**src/rtl/fetch_mem_responder.sv**
```systemverilog
// Responder end of the instruction fetch interface: fixed-latency SRAM reads,
// credit-bounded in-flight requests, in-order response FIFO with flush.
module fetch_mem_responder #(
    parameter int          XLEN           = 64,
    parameter logic [63:0] BASE_ADDR      = 64'h8000_0000,
    parameter int          MEM_WORDS      = 4096,
    parameter int          MEM_LAT        = 2,
    parameter int          NR_OUTSTANDING = 4
) (
    input  logic                         clk,
    input  logic                         rstn,
    input  logic                         fetch_addr_valid,
    output logic                         fetch_addr_ready,
    input  logic [XLEN-1:0]              fetch_addr,
    output logic                         fetch_data_valid,
    output logic [31:0]                  fetch_data,
    output logic                         fetch_data_err,
    input  logic                         fetch_data_ready,
    input  logic                         flush_i,
    output logic                         mem_req_o,
    output logic [$clog2(MEM_WORDS)-1:0] mem_addr_o,
    input  logic [31:0]                  mem_rdata_i
);

    localparam int IDX_W = $clog2(MEM_WORDS);
    localparam int CNT_W = $clog2(NR_OUTSTANDING + 1);
    localparam int PTR_W = $clog2(NR_OUTSTANDING);

    localparam logic [XLEN-1:0]  BASE     = XLEN'(BASE_ADDR);
    localparam logic [XLEN-1:0]  WORDS    = XLEN'(MEM_WORDS);
    localparam logic [CNT_W-1:0] CREDITS  = CNT_W'(NR_OUTSTANDING);
    localparam logic [PTR_W-1:0] PTR_LAST = PTR_W'(NR_OUTSTANDING - 1);

    logic [XLEN-1:0]           word_off;
    logic                      addr_err;
    logic                      accept;
    logic                      push;
    logic                      pop;
    logic [MEM_LAT:1]          pipe_v;
    logic [MEM_LAT:1]          pipe_e;
    logic [31:0]               fifo_data [NR_OUTSTANDING];
    logic [NR_OUTSTANDING-1:0] fifo_err;
    logic [PTR_W-1:0]          wr_ptr;
    logic [PTR_W-1:0]          rd_ptr;
    logic [CNT_W-1:0]          fifo_cnt;
    logic [CNT_W-1:0]          inflight;

    function automatic logic [PTR_W-1:0] ptr_inc(input logic [PTR_W-1:0] p);
        return (p == PTR_LAST) ? '0 : p + 1'b1;
    endfunction

    assign word_off = (fetch_addr - BASE) >> 2;
    assign addr_err = (fetch_addr[1:0] != 2'b00) || (fetch_addr < BASE) || (word_off >= WORDS);

    // Held low during reset so no SRAM strobe can leak out while rstn is asserted.
    assign fetch_addr_ready = rstn && !flush_i && (inflight < CREDITS);
    assign accept           = fetch_addr_valid && fetch_addr_ready;
    assign mem_req_o        = accept && !addr_err;
    assign mem_addr_o       = word_off[IDX_W-1:0];

    assign fetch_data_valid = (fifo_cnt != '0) && !flush_i;
    assign pop              = fetch_data_valid && fetch_data_ready;
    assign push             = pipe_v[MEM_LAT];
    assign fetch_data       = fetch_data_valid ? fifo_data[rd_ptr] : 32'h0;
    assign fetch_data_err   = fetch_data_valid && fifo_err[rd_ptr];

    // Faulting requests walk the pipeline too, keeping responses in request order.
    always_ff @(posedge clk or negedge rstn) begin
        if (!rstn) begin
            pipe_v <= '0;
            pipe_e <= '0;
        end else if (flush_i) begin
            pipe_v <= '0;
        end else begin
            pipe_v[1] <= accept;
            pipe_e[1] <= addr_err;
            for (int i = 2; i <= MEM_LAT; i++) begin
                pipe_v[i] <= pipe_v[i-1];
                pipe_e[i] <= pipe_e[i-1];
            end
        end
    end

    always_ff @(posedge clk) begin
        if (push && !flush_i) begin
            fifo_data[wr_ptr] <= pipe_e[MEM_LAT] ? 32'h0 : mem_rdata_i;
            fifo_err[wr_ptr]  <= pipe_e[MEM_LAT];
        end
    end

    always_ff @(posedge clk or negedge rstn) begin
        if (!rstn) begin
            wr_ptr   <= '0;
            rd_ptr   <= '0;
            fifo_cnt <= '0;
            inflight <= '0;
        end else if (flush_i) begin
            wr_ptr   <= '0;
            rd_ptr   <= '0;
            fifo_cnt <= '0;
            inflight <= '0;
        end else begin
            if (push) wr_ptr <= ptr_inc(wr_ptr);
            if (pop)  rd_ptr <= ptr_inc(rd_ptr);
            fifo_cnt <= fifo_cnt + CNT_W'(push) - CNT_W'(pop);
            inflight <= inflight + CNT_W'(accept) - CNT_W'(pop);
        end
    end

    fifo_no_overflow: assert property (@(posedge clk) disable iff (!rstn)
        !(push && !pop && !flush_i && (fifo_cnt == CREDITS)));

endmodule

```
**config.mk**
```make
export PLATFORM = ihp-sg13g2
export DESIGN_NAME = fetch_mem_responder
export DESIGN_NICKNAME = d
export VERILOG_FILES = /design/src/rtl/fetch_mem_responder.sv
export SDC_FILE = /design/constraint.sdc
export NUM_CORES = 1
export LEC_CHECK = 0
export BUFFER_PORTS_ARGS = -buffer_cell sg13g2_buf_2
export CAP_MARGIN = 30
export CORE_ASPECT_RATIO = 1.2
export CORE_MARGIN = 35
export CORE_UTILIZATION = 45
export DETAILED_ROUTE_END_ITERATION = 16
export GPL_ROUTABILITY_DRIVEN = 0
export HOLD_SLACK_MARGIN = 0.1
export PLACE_DENSITY = 0.72
export SLEW_MARGIN = 20
export SYNTH_ARGS = -nofsm -noshare
export SYNTH_HDL_FRONTEND = slang
export SYNTH_SLANG_ARGS = --single-unit
export TNS_END_PERCENT = 100
```
**constraint.sdc**
```tcl
create_clock -name clk -period 2.4 [get_ports clk]
set_clock_uncertainty 0.15 [all_clocks]
set_input_delay 0.12 -clock clk [delete_from_list [all_inputs] [get_ports clk]]
set_output_delay 0.12 -clock clk [all_outputs]
set_load 0.1 [all_outputs]
```
==> out/summary.txt, run 1 <==
Reg-to-reg endpoint: fifo_data[3][21]
Critical Path RT: 2500 ps
Wire length on Metal2: 17500 um
Seq cells post-synth: 146
Metal4 wire len: 504 um
Failing checks: fanout limit
Fin nets: 1119
Max-slew headroom: 81.8%
Synth top area share: 53.7%
Critical R2R Launch: pipe_v[2]
Peak fanout along the critical path: 2
I/O Buffers: 124
Main flop type after synthesis: dfrbpq_1
Synth area leaders: dfrbpq_1 (54%), mux4_1 (9.4%), o21ai_1 (8.9%)
Period utilization: 83.9%
Hold path startpoint: pipe_v[1]
Syn. warnings: 1
Final Non-Filler Cells: 1030
Dpl hpwl: 21100 um
Pint: 6.02 mW
Hold Path Class: register to register
Die X: 227 um
CTS root buf: buf_8
Core ar.: 0.0291 sq mm
CTS sink cnt: 146
Max Root-Sink Buffers: 3
Status: finished, violations left
Wire per inst: 27.8 um
Tap cells: 0
RSZ-0062 raised after global routing: no
Layout cell share with drive strength beyond 1: 17.7%
Top-Level Pins: 149
Antenna Violating Nets Remaining: 0
Vias: 5657
Pin count of the biggest net entering global routing: 17
Biggest area consumer among synthesized cells: dfrbpq_1
R2r worst-path depth: 5
DRC violations left: 0
First-pass GRT wire length: 42900 um
Resize count post-CTS: 0
Hold Path Stages: 1
Vias in the first global route: 5800
Clock share of power: 38.6%
Metal3 WL: 10700 um
Total wire length: 28700 um
R2R Setup Slk: 800 ps
Setup TNS: 0 ps
Final min period: 2010 ps
Final-report setup violation count: 0
Area delta synth->final: 28.3%
Measured slew at the worst slew-check pin: 457 ps
Syn Area/Cell: 20.4 sq um
H-Tree Depth: 5
Synth Cell Area: 0.0133 sq mm
Seq/Total Area, Yosys: 53.7%
Max rail drop VDD: 0.0127 V
Final hold viol count: 0
Skew-Pair Late Insertion Delay: 370 ps
N_diodes: 0
Crit path launch: fetch_addr[31]
Leak Pwr: 874 nW
Height of the die: 258 um
DRT iter0 DRCs: 316
Top cells by count, synth: dfrbpq_1 (146), nand2_1 (134), o21ai_1 (131)
P_sw: 1.39 mW
P per Cell Area: 434 mW/mm^2
Mapped Cells: 653
Worst EP arrival: 2110 ps
Endpoint class of the critical path: register
Worst Hold Path EP: pipe_v[2]
Sw frac: 18.8%
Gate power share: 13.6%
Avg Vias per Cell: 5.49
Total power draw: 7.41 mW
Startpoint types: input pin
Die Area: 0.0587 sq mm
TritonCTS clock tree: built
Antenna violations before repair: 0
Pins over their fanout limit: 1
Clock-pin slew on the worst setup and hold paths: 20 ps
FMAX: 496 MHz
Global route overflow: 0
First-pass DRT Iterations: 4
WS Path Type: input pin to register
CTS buffer count: 49
Initial Utilization: 45.8%
Placed Cells: 914
Top-count cell post-synth: dfrbpq_1
MaxCap Viol Count: 0
Row count: 49
Reg power frac: 47.9%
Distinct cell type count after synthesis: 31
Slew Limit Fails: 0
Overall fraction of global-route tracks in use: 6.51%
-- what timing repair did --
action	4_1_cts	5_1_grt
setup endpoints to repair	0	0
endpoints found under the hold margin	160	0
setup buffers	0	0
hold buffers	53	0
-- kinds of logic (layout without fill, tap and decap cells) --
group | after synthesis | count (layout) | share of synthesized area, %
buf+inv | 70 | 316 | 9.83
compound gates | 135 | 135 | 9.23
mux | 43 | 43 | 10.8
xor+xnor | 7 | 7 | 0.763
flops | 146 | 146 | 53.7
simple gates | 251 | 251 | 15.6
other cells | 1 | 132 | 0.0545
-- registers in the layout, indices dropped and copies added (netlist names) --
signal,flops
fifo_cnt,3
fifo_data,128
fifo_err,4
inflight,3
pipe_e,2
pipe_v,2
rd_ptr,2
wr_ptr,2
-- stage by stage --
stage / hold slack, ps / worst slack (ps) / util (%) / cell area [sq um]
finish: 110 / 385 / 58.7 / 17100
global route: 118 / 225 / 58.7 / 17100
CTS: 113 / 343 / 58.7 / 17100
detailed placement: 90.4 / 736 / 50.3 / 14600
global placement: 90.4 / 765 / 50.3 / 14600
floorplan: 67.0 / 848 / - / 14300
-- layout make-up --
class                           count  area [sq um]
Fill cell                        1495         12000
Clock buffer                       49          1500
Inverter                            6          32.7
Tie cell                          132           958
Sequential cell                   146          7150
Multi-Input combinational cell    436          4840
Timing Repair Buffer              247          2510
Clock inverter                     14          76.2
-- metal layers --
layer | GRT usage (%) | part of all wire, % | vias to the layer above
Metal5 | 0 | 0 | -
Metal4 | 0.0222 | 1.8 | 0
Metal3 | 8.70 | 37 | 101
Metal2 | 18.4 | 61 | 2556
Metal1 | - | - | 3000
-- cells in the final DEF, fill, tap and decap left out, types with 14 or more instances in the layout --
cell,Yosys,layout
buf_16,13,16
nand2_1,134,134
buf_2,5,130
dfrbpq_1,146,146
inv_1,6,20
nor4_1,14,14
buf_1,20,64
o21ai_1,131,131
tiehi,1,132
dlygate4sd3_1,0,53
mux4_1,33,33
buf_8,13,33
and2_1,36,36
nand2b_1,33,33
-- worst max-delay path: stages --
cell and delay, ps:
dlygate4sd3_1 350, buf_2 70, nand4_1 120, dlygate4sd3_1 420, nor4_1 160, dlygate4sd3_1 420, a22oi_1 60, dlygate4sd3_1 390
-- how the worst max path moves through the flow --
stage	to	slack (ps)	depth (start not counted)
6_report	pipe_e[1]	390	8
5_1_grt	fetch_data[7]	230	8
4_1_cts	fetch_data[21]	340	8
3_5_place_dp	fetch_data[19]	740	7
3_3_place_gp	fetch_data[20]	760	7
2_1_floorplan	fetch_data[22]	850	5
-- power groups by stage --
stage          Sequential [mW]  Clock, mW  Combinational [mW]
6_report                  3.55       2.86                1.01
5_1_grt                   3.56       3.01                1.07
4_1_cts                   3.55       2.89                1.01
3_5_place_dp              3.57          0               0.919
2_1_floorplan             3.54          0               0.800
3_3_place_gp              3.57          0               0.910
No activity file was read; power rests on OpenSTA's default activity.
==> run 2, diff against run 1 <==
==> constraint.sdc (replaced) <==
create_clock -name clk -period 1.9 [get_ports clk]
set_clock_uncertainty 0.15 [all_clocks]
set_input_delay 0.095 -clock clk [delete_from_list [all_inputs] [get_ports clk]]
set_output_delay 0.095 -clock clk [all_outputs]
set_load 0.1 [all_outputs]
==> out/summary.txt, run 2 (same netlist as run 1, synthesis figures left out) <==
I/O Buffers: 124
Top-Level Pins: 149
Slowest cell on crit path: dfrbpq_1
Period utilization: 96.2%
Final min period: 1830 ps
R2r worst-path depth: 5
Antenna violations before repair: 0
Worst EP arrival: 1580 ps
R2R Setup Slk: 380 ps
Peak fanout along the critical path: 7
Status: finished, violations left
Reg-to-reg endpoint: fifo_data[3][29]
Grt Metal2 use: 17.7%
Hold Path Class: register to register
Wire per inst: 27.2 um
Avg Vias per Cell: 5.48
Vias: 5674
Max reg flops: 128
Gate power share: 13.6%
P_sw: 1.74 mW
Reg with most FFs: fifo_data
Final Non-Filler Cells: 1036
Hold Path Stages: 1
Endpoint class of the critical path: primary output
Global route overflow: 0
Height of the die: 258 um
Dpl hpwl: 21000 um
Ordered list of cells on the worst path: buf_4 > buf_2 > mux4_1 > and2_1 > buf_2
Biggest regs: fifo_data: 128 flops, fifo_err: 4 flops
Area after DPL: 0.0147 sq mm
Area delta synth->final: 29.0%
Commonest non-fill, non-tap cell in the layout: dfrbpq_1
Critical R2R Launch: pipe_v[2]
Row count: 49
N_diodes: 0
WS Path Type: register to primary output
Overall fraction of global-route tracks in use: 6.33%
CTS sink cnt: 146
Antenna Violating Nets Remaining: 0
Metal4 GRT Util: 0%
Layout cell share with drive strength beyond 1: 18.2%
Fin nets: 1125
DRC violations left: 0
Critical Path RT: 1650 ps
Commonest non-fill, non-tap cells in the layout: dfrbpq_1 (146), nand2_1 (134), buf_2 (133), tiehi (132), o21ai_1 (131)
Reg power frac: 47.9%
Measured slew at the worst slew-check pin: 452 ps
FMAX: 547 MHz
Die X: 227 um
GRT Max-Usage Layer: Metal2
Failing checks: fanout limit
Vias in the first global route: 5961
WHS: 116 ps
Leak Pwr: 868 nW
Clock share of power: 38.4%
CTS buffer count: 49
Placed Cells: 918
Crit path launch: rd_ptr[0]
Global Route Metal3 Usage: 8.60%
MaxCap Viol Count: 0
Pin count of the biggest net entering global routing: 17
Initial Utilization: 45.8%
CTS root buf: buf_8
Sw frac: 18.6%
Startpoint types: register
RSZ-0062 raised after global routing: yes
Slew Limit Fails: 0
Post-CTS Setup Bufs: 0
TritonCTS clock tree: built
Wire length on Metal2: 17400 um
Final hold viol count: 0
Final-report setup violation count: 0
Post-Layout Inst Area: 0.0172 sq mm
Total wire length: 28200 um
Setup crit end: fetch_data[14]
Core ar.: 0.0291 sq mm
First-pass GRT wire length: 42100 um
Clock-pin slew on the worst setup and hold paths: 20 ps
Crit-path max cell delay: 290 ps
Pint: 7.61 mW
Metal4 wire len: 374 um
Skew-Pair Late Insertion Delay: 360 ps
Metal3 WL: 10500 um
H-Tree Depth: 5
Tap cells: 0
P per Cell Area: 544 mW/mm^2
Die Area: 0.0587 sq mm
Pins over their fanout limit: 1
Max rail drop VDD: 0.0109 V
First-pass DRT Iterations: 4
Max-slew headroom: 82.0%
Fill count: 1487
DRT iter0 DRCs: 314
Max Root-Sink Buffers: 3
CP most frequent cell: buf_2
-- run 2: worst max-delay path, delay by kind of cell (launching register included) --
family,cells,cell delay (ps)
buffers and inverters,3,580
flip-flops,1,290
multiplexers,1,260
AND/OR/NAND/NOR,1,80
-- run 2: area by class of cell --
type	instances	area [sq um]	share of cell area, %
tie cells	132	958	5.58
multi-input cells	436	4840	28.2
repair buffers	253	2610	15.2
clock inverters	14	76.2	0.444
clock buffers	49	1500	8.76
inverters	6	32.7	0.190
flip-flops and latches	146	7150	41.6
-- run 2: worst min-delay path by stage --
stage / start / to
floorplan: rstn / fifo_cnt[0]
global placement: fetch_addr[12] / mem_addr_o[10]
detailed placement: fetch_addr[12] / mem_addr_o[10]
CTS: pipe_v[1] / pipe_v[2]
global route: pipe_v[1] / pipe_v[2]
finish: pipe_v[1] / pipe_v[2]
-- run 2: stage by stage --
stage	setup TNS (ps)	total power, mW	utilization [%]	setup WS (ps)
finish	0	9.34	59.1	71.5
global route	-110	9.61	59.1	-28.4
CTS	0	9.38	59.1	20.1
detailed placement	0	5.67	50.5	377
global placement	0	5.66	50.5	428
floorplan	0	5.49	-	373
-- run 2: timing repair --
item / 4_1_cts / 5_1_grt
endpoints found under the hold margin: 158 / 0
endpoints found under the setup margin: 0 / 10
hold buffers: 55 / 0
gates resized for setup: 0 / 1
-- run 2: power by group through the flow --
stage	Combinational (mW)	Clock (mW)	Sequential, mW
3_3_place_gp	1.15	0	4.51
2_1_floorplan	1.01	0	4.48
6_report	1.27	3.59	4.48
3_5_place_dp	1.16	0	4.51
4_1_cts	1.28	3.62	4.48
5_1_grt	1.35	3.77	4.49
-- run 2: per-layer routing --
metal | share of wire (%) | up-vias
Metal1 | - | 3008
Metal2 | 62 | 2584
Metal3 | 37 | 80
Metal4 | 1.3 | 2
Metal5 | 0.021 | -
==> run 3, diff against run 2 <==
--- a/config.mk
+++ b/config.mk
@@ -5,15 +5,14 @@
 export SDC_FILE = /design/constraint.sdc
 export NUM_CORES = 1
 export LEC_CHECK = 0
-export BUFFER_PORTS_ARGS = -buffer_cell sg13g2_buf_2
 export CAP_MARGIN = 30
 export CORE_ASPECT_RATIO = 1.2
 export CORE_MARGIN = 35
 export CORE_UTILIZATION = 45
 export DETAILED_ROUTE_END_ITERATION = 16
+export DONT_BUFFER_PORTS = 1
 export GPL_ROUTABILITY_DRIVEN = 0
 export HOLD_SLACK_MARGIN = 0.1
-export PLACE_DENSITY = 0.72
 export SLEW_MARGIN = 20
 export SYNTH_ARGS = -nofsm -noshare
 export SYNTH_HDL_FRONTEND = slang
==> out/summary.txt, run 3 (same netlist as run 1, synthesis figures left out) <==
Pins over their fanout limit: 1
CTS root buf: buf_8
Biggest regs: fifo_data: 128 flops, fifo_err: 4 flops
MaxCap Viol Count: 0
Cell family with most CP delay: buffers and inverters
Skew-Pair Late Insertion Delay: 370 ps
Period utilization: 98.2%
R2r worst-path depth: 6
Hold Path Stages: 1
Max-slew headroom: 82.2%
Max reg flops: 128
Metal3 WL: 12800 um
Hold path startpoint: pipe_v[1]
Measured slew at the worst slew-check pin: 446 ps
WS Path Type: input pin to register
Final hold viol count: 0
First-pass GRT wire length: 42700 um
Crit-path max cell delay: 430 ps
Initial Utilization: 45.8%
Height of the die: 258 um
Dpl hpwl: 20900 um
Clock share of power: 38.5%
Area after DPL: 0.0142 sq mm
Commonest non-fill, non-tap cell in the layout: dfrbpq_1
I/O Buffers: 0
Peak fanout along the critical path: 2
CP most frequent cell: dlygate4sd3_1
P per Cell Area: 560 mW/mm^2
CTS buffer count: 49
Global route overflow: 0
Total wire length: 28200 um
Reg with most FFs: fifo_data
Worst Hold Path EP: pipe_v[2]
CTS sink cnt: 146
Top Metal Used: Metal4
PnR worst setup slack: 33.6 ps
Pin count of the biggest net entering global routing: 20
Gate power share: 13.6%
Top-Level Pins: 149
Hold Path Class: register to register
Worst EP arrival: 1970 ps
Final min period: 1870 ps
Slew Limit Fails: 0
Antenna Violating Nets Remaining: 0
Area delta synth->final: 25.5%
Layout cell share with drive strength beyond 1: 11.4%
Reg-to-reg endpoint: fifo_data[3][18]
P_sw: 1.75 mW
Startpoint types: input pin
Metal4 wire len: 628 um
Vias in the first global route: 5816
R2R Setup Slk: 440 ps
Final-report setup violation count: 0
Tap cells: 0
Critical Path RT: 2000 ps
Sw frac: 18.7%
Commonest non-fill, non-tap cells in the layout: dfrbpq_1 (146), nand2_1 (134), tiehi (132), o21ai_1 (131), buf_8 (61)
Die Area: 0.0587 sq mm
TritonCTS clock tree: built
First-pass DRT Iterations: 4
Die X: 227 um
DRC violations left: 0
Wire length on Metal2: 14700 um
Failing checks: fanout limit
Pint: 7.60 mW
Critical R2R Launch: pipe_v[2]
Fin nets: 1029
Status: finished, violations left
Clock-pin slew on the worst setup and hold paths: 30 ps
Overall fraction of global-route tracks in use: 6.45%
N_diodes: 0
Buf/Inv on CP: 4
Slowest cell on crit path: dlygate4sd3_1
Post-Place Setup Slack: 462 ps
Max Root-Sink Buffers: 3
Avg Vias per Cell: 5.76
Wire per inst: 30.0 um
DRT iter0 DRCs: 292
Antenna violations before repair: 0
Vias: 5411
Post-Layout Inst Area: 0.0167 sq mm
Ordered list of cells on the worst path: dlygate4sd3_1 > nand4_1 > dlygate4sd3_1 > nor4_1 > dlygate4sd3_1 > a22oi_1 > dlygate4sd3_1
FMAX: 536 MHz
Leak Pwr: 902 nW
Max rail drop VDD: 0.00655 V
RSZ-0062 raised after global routing: no
Setup TNS: 0 ps
Endpoint class of the critical path: register
Row count: 49
H-Tree Depth: 5
Core ar.: 0.0291 sq mm
Reg power frac: 47.9%
-- run 3: cell types whose count changed in the layout (fill, tap and decap cells not counted) --
cell | before | now
buf_1 | 61 | 52
nor2_1 | 13 | 12
nor2_2 | 1 | 2
buf_8 | 33 | 61
and2_2 | 0 | 1
dlygate4sd3_1 | 55 | 52
buf_2 | 133 | 21
and2_1 | 36 | 35
-- run 3: area by class of cell --
cell class,instances,area (sq um)
fillers,1501,12400
tie cells,132,958
clock inverters,14,76.2
inverters,6,32.7
repair buffers,157,2140
flip-flops and latches,146,7150
multi-input cells,436,4850
clock buffers,49,1500
-- run 3: layer usage --
| layer | GRT usage, % | vias to the layer above |
|---|---|---|
| Metal1 | - | 2821 |
| Metal4 | 0.259 | 0 |
| Metal2 | 15.4 | 2498 |
| Metal3 | 10.6 | 92 |
| Metal5 | 0 | - |
-- run 3: stage by stage --
step / std cells / util [%] / power [mW] / hold WS (ps)
after floorplan: 784 / - / 5.49 / 42.0
after global placement: 821 / 49.0 / 5.64 / 22.8
after detailed placement: 821 / 49.0 / 5.66 / 24.7
after CTS: 936 / 57.3 / 9.40 / 101
after global routing: 940 / 57.5 / 9.63 / 102
final: 940 / 57.5 / 9.36 / 105
-- run 3: worst max-delay path by stage --
stage               slack (ps)  cells after the start      startpoint                to
global route                10                      6            rstn         mem_req_o
global placement           510                      7       pipe_v[2]  fifo_data[3][18]
CTS                         10                      5            rstn         mem_req_o
detailed placement         460                      6       pipe_v[2]  fifo_data[3][18]
finish                      30                      7  fetch_addr[31]         pipe_e[1]
floorplan                  370                      5     fifo_cnt[0]    fetch_data[22]
-- run 3: what timing repair did --
action	in CTS	in global routing
hold endpoints to repair	172	0
endpoints found under the setup margin	0	11
hold buffers	52	0
setup buffers	0	0
resized for setup	0	4
-- run 3: power groups by stage --
stage               logic [mW]  registers, mW  clock network [mW]
floorplan                 1.01           4.48                   0
global placement          1.14           4.50                   0
detailed placement        1.15           4.51                   0
CTS                       1.27           4.48                3.65
global route              1.35           4.49                3.79
finish                    1.27           4.48                3.61
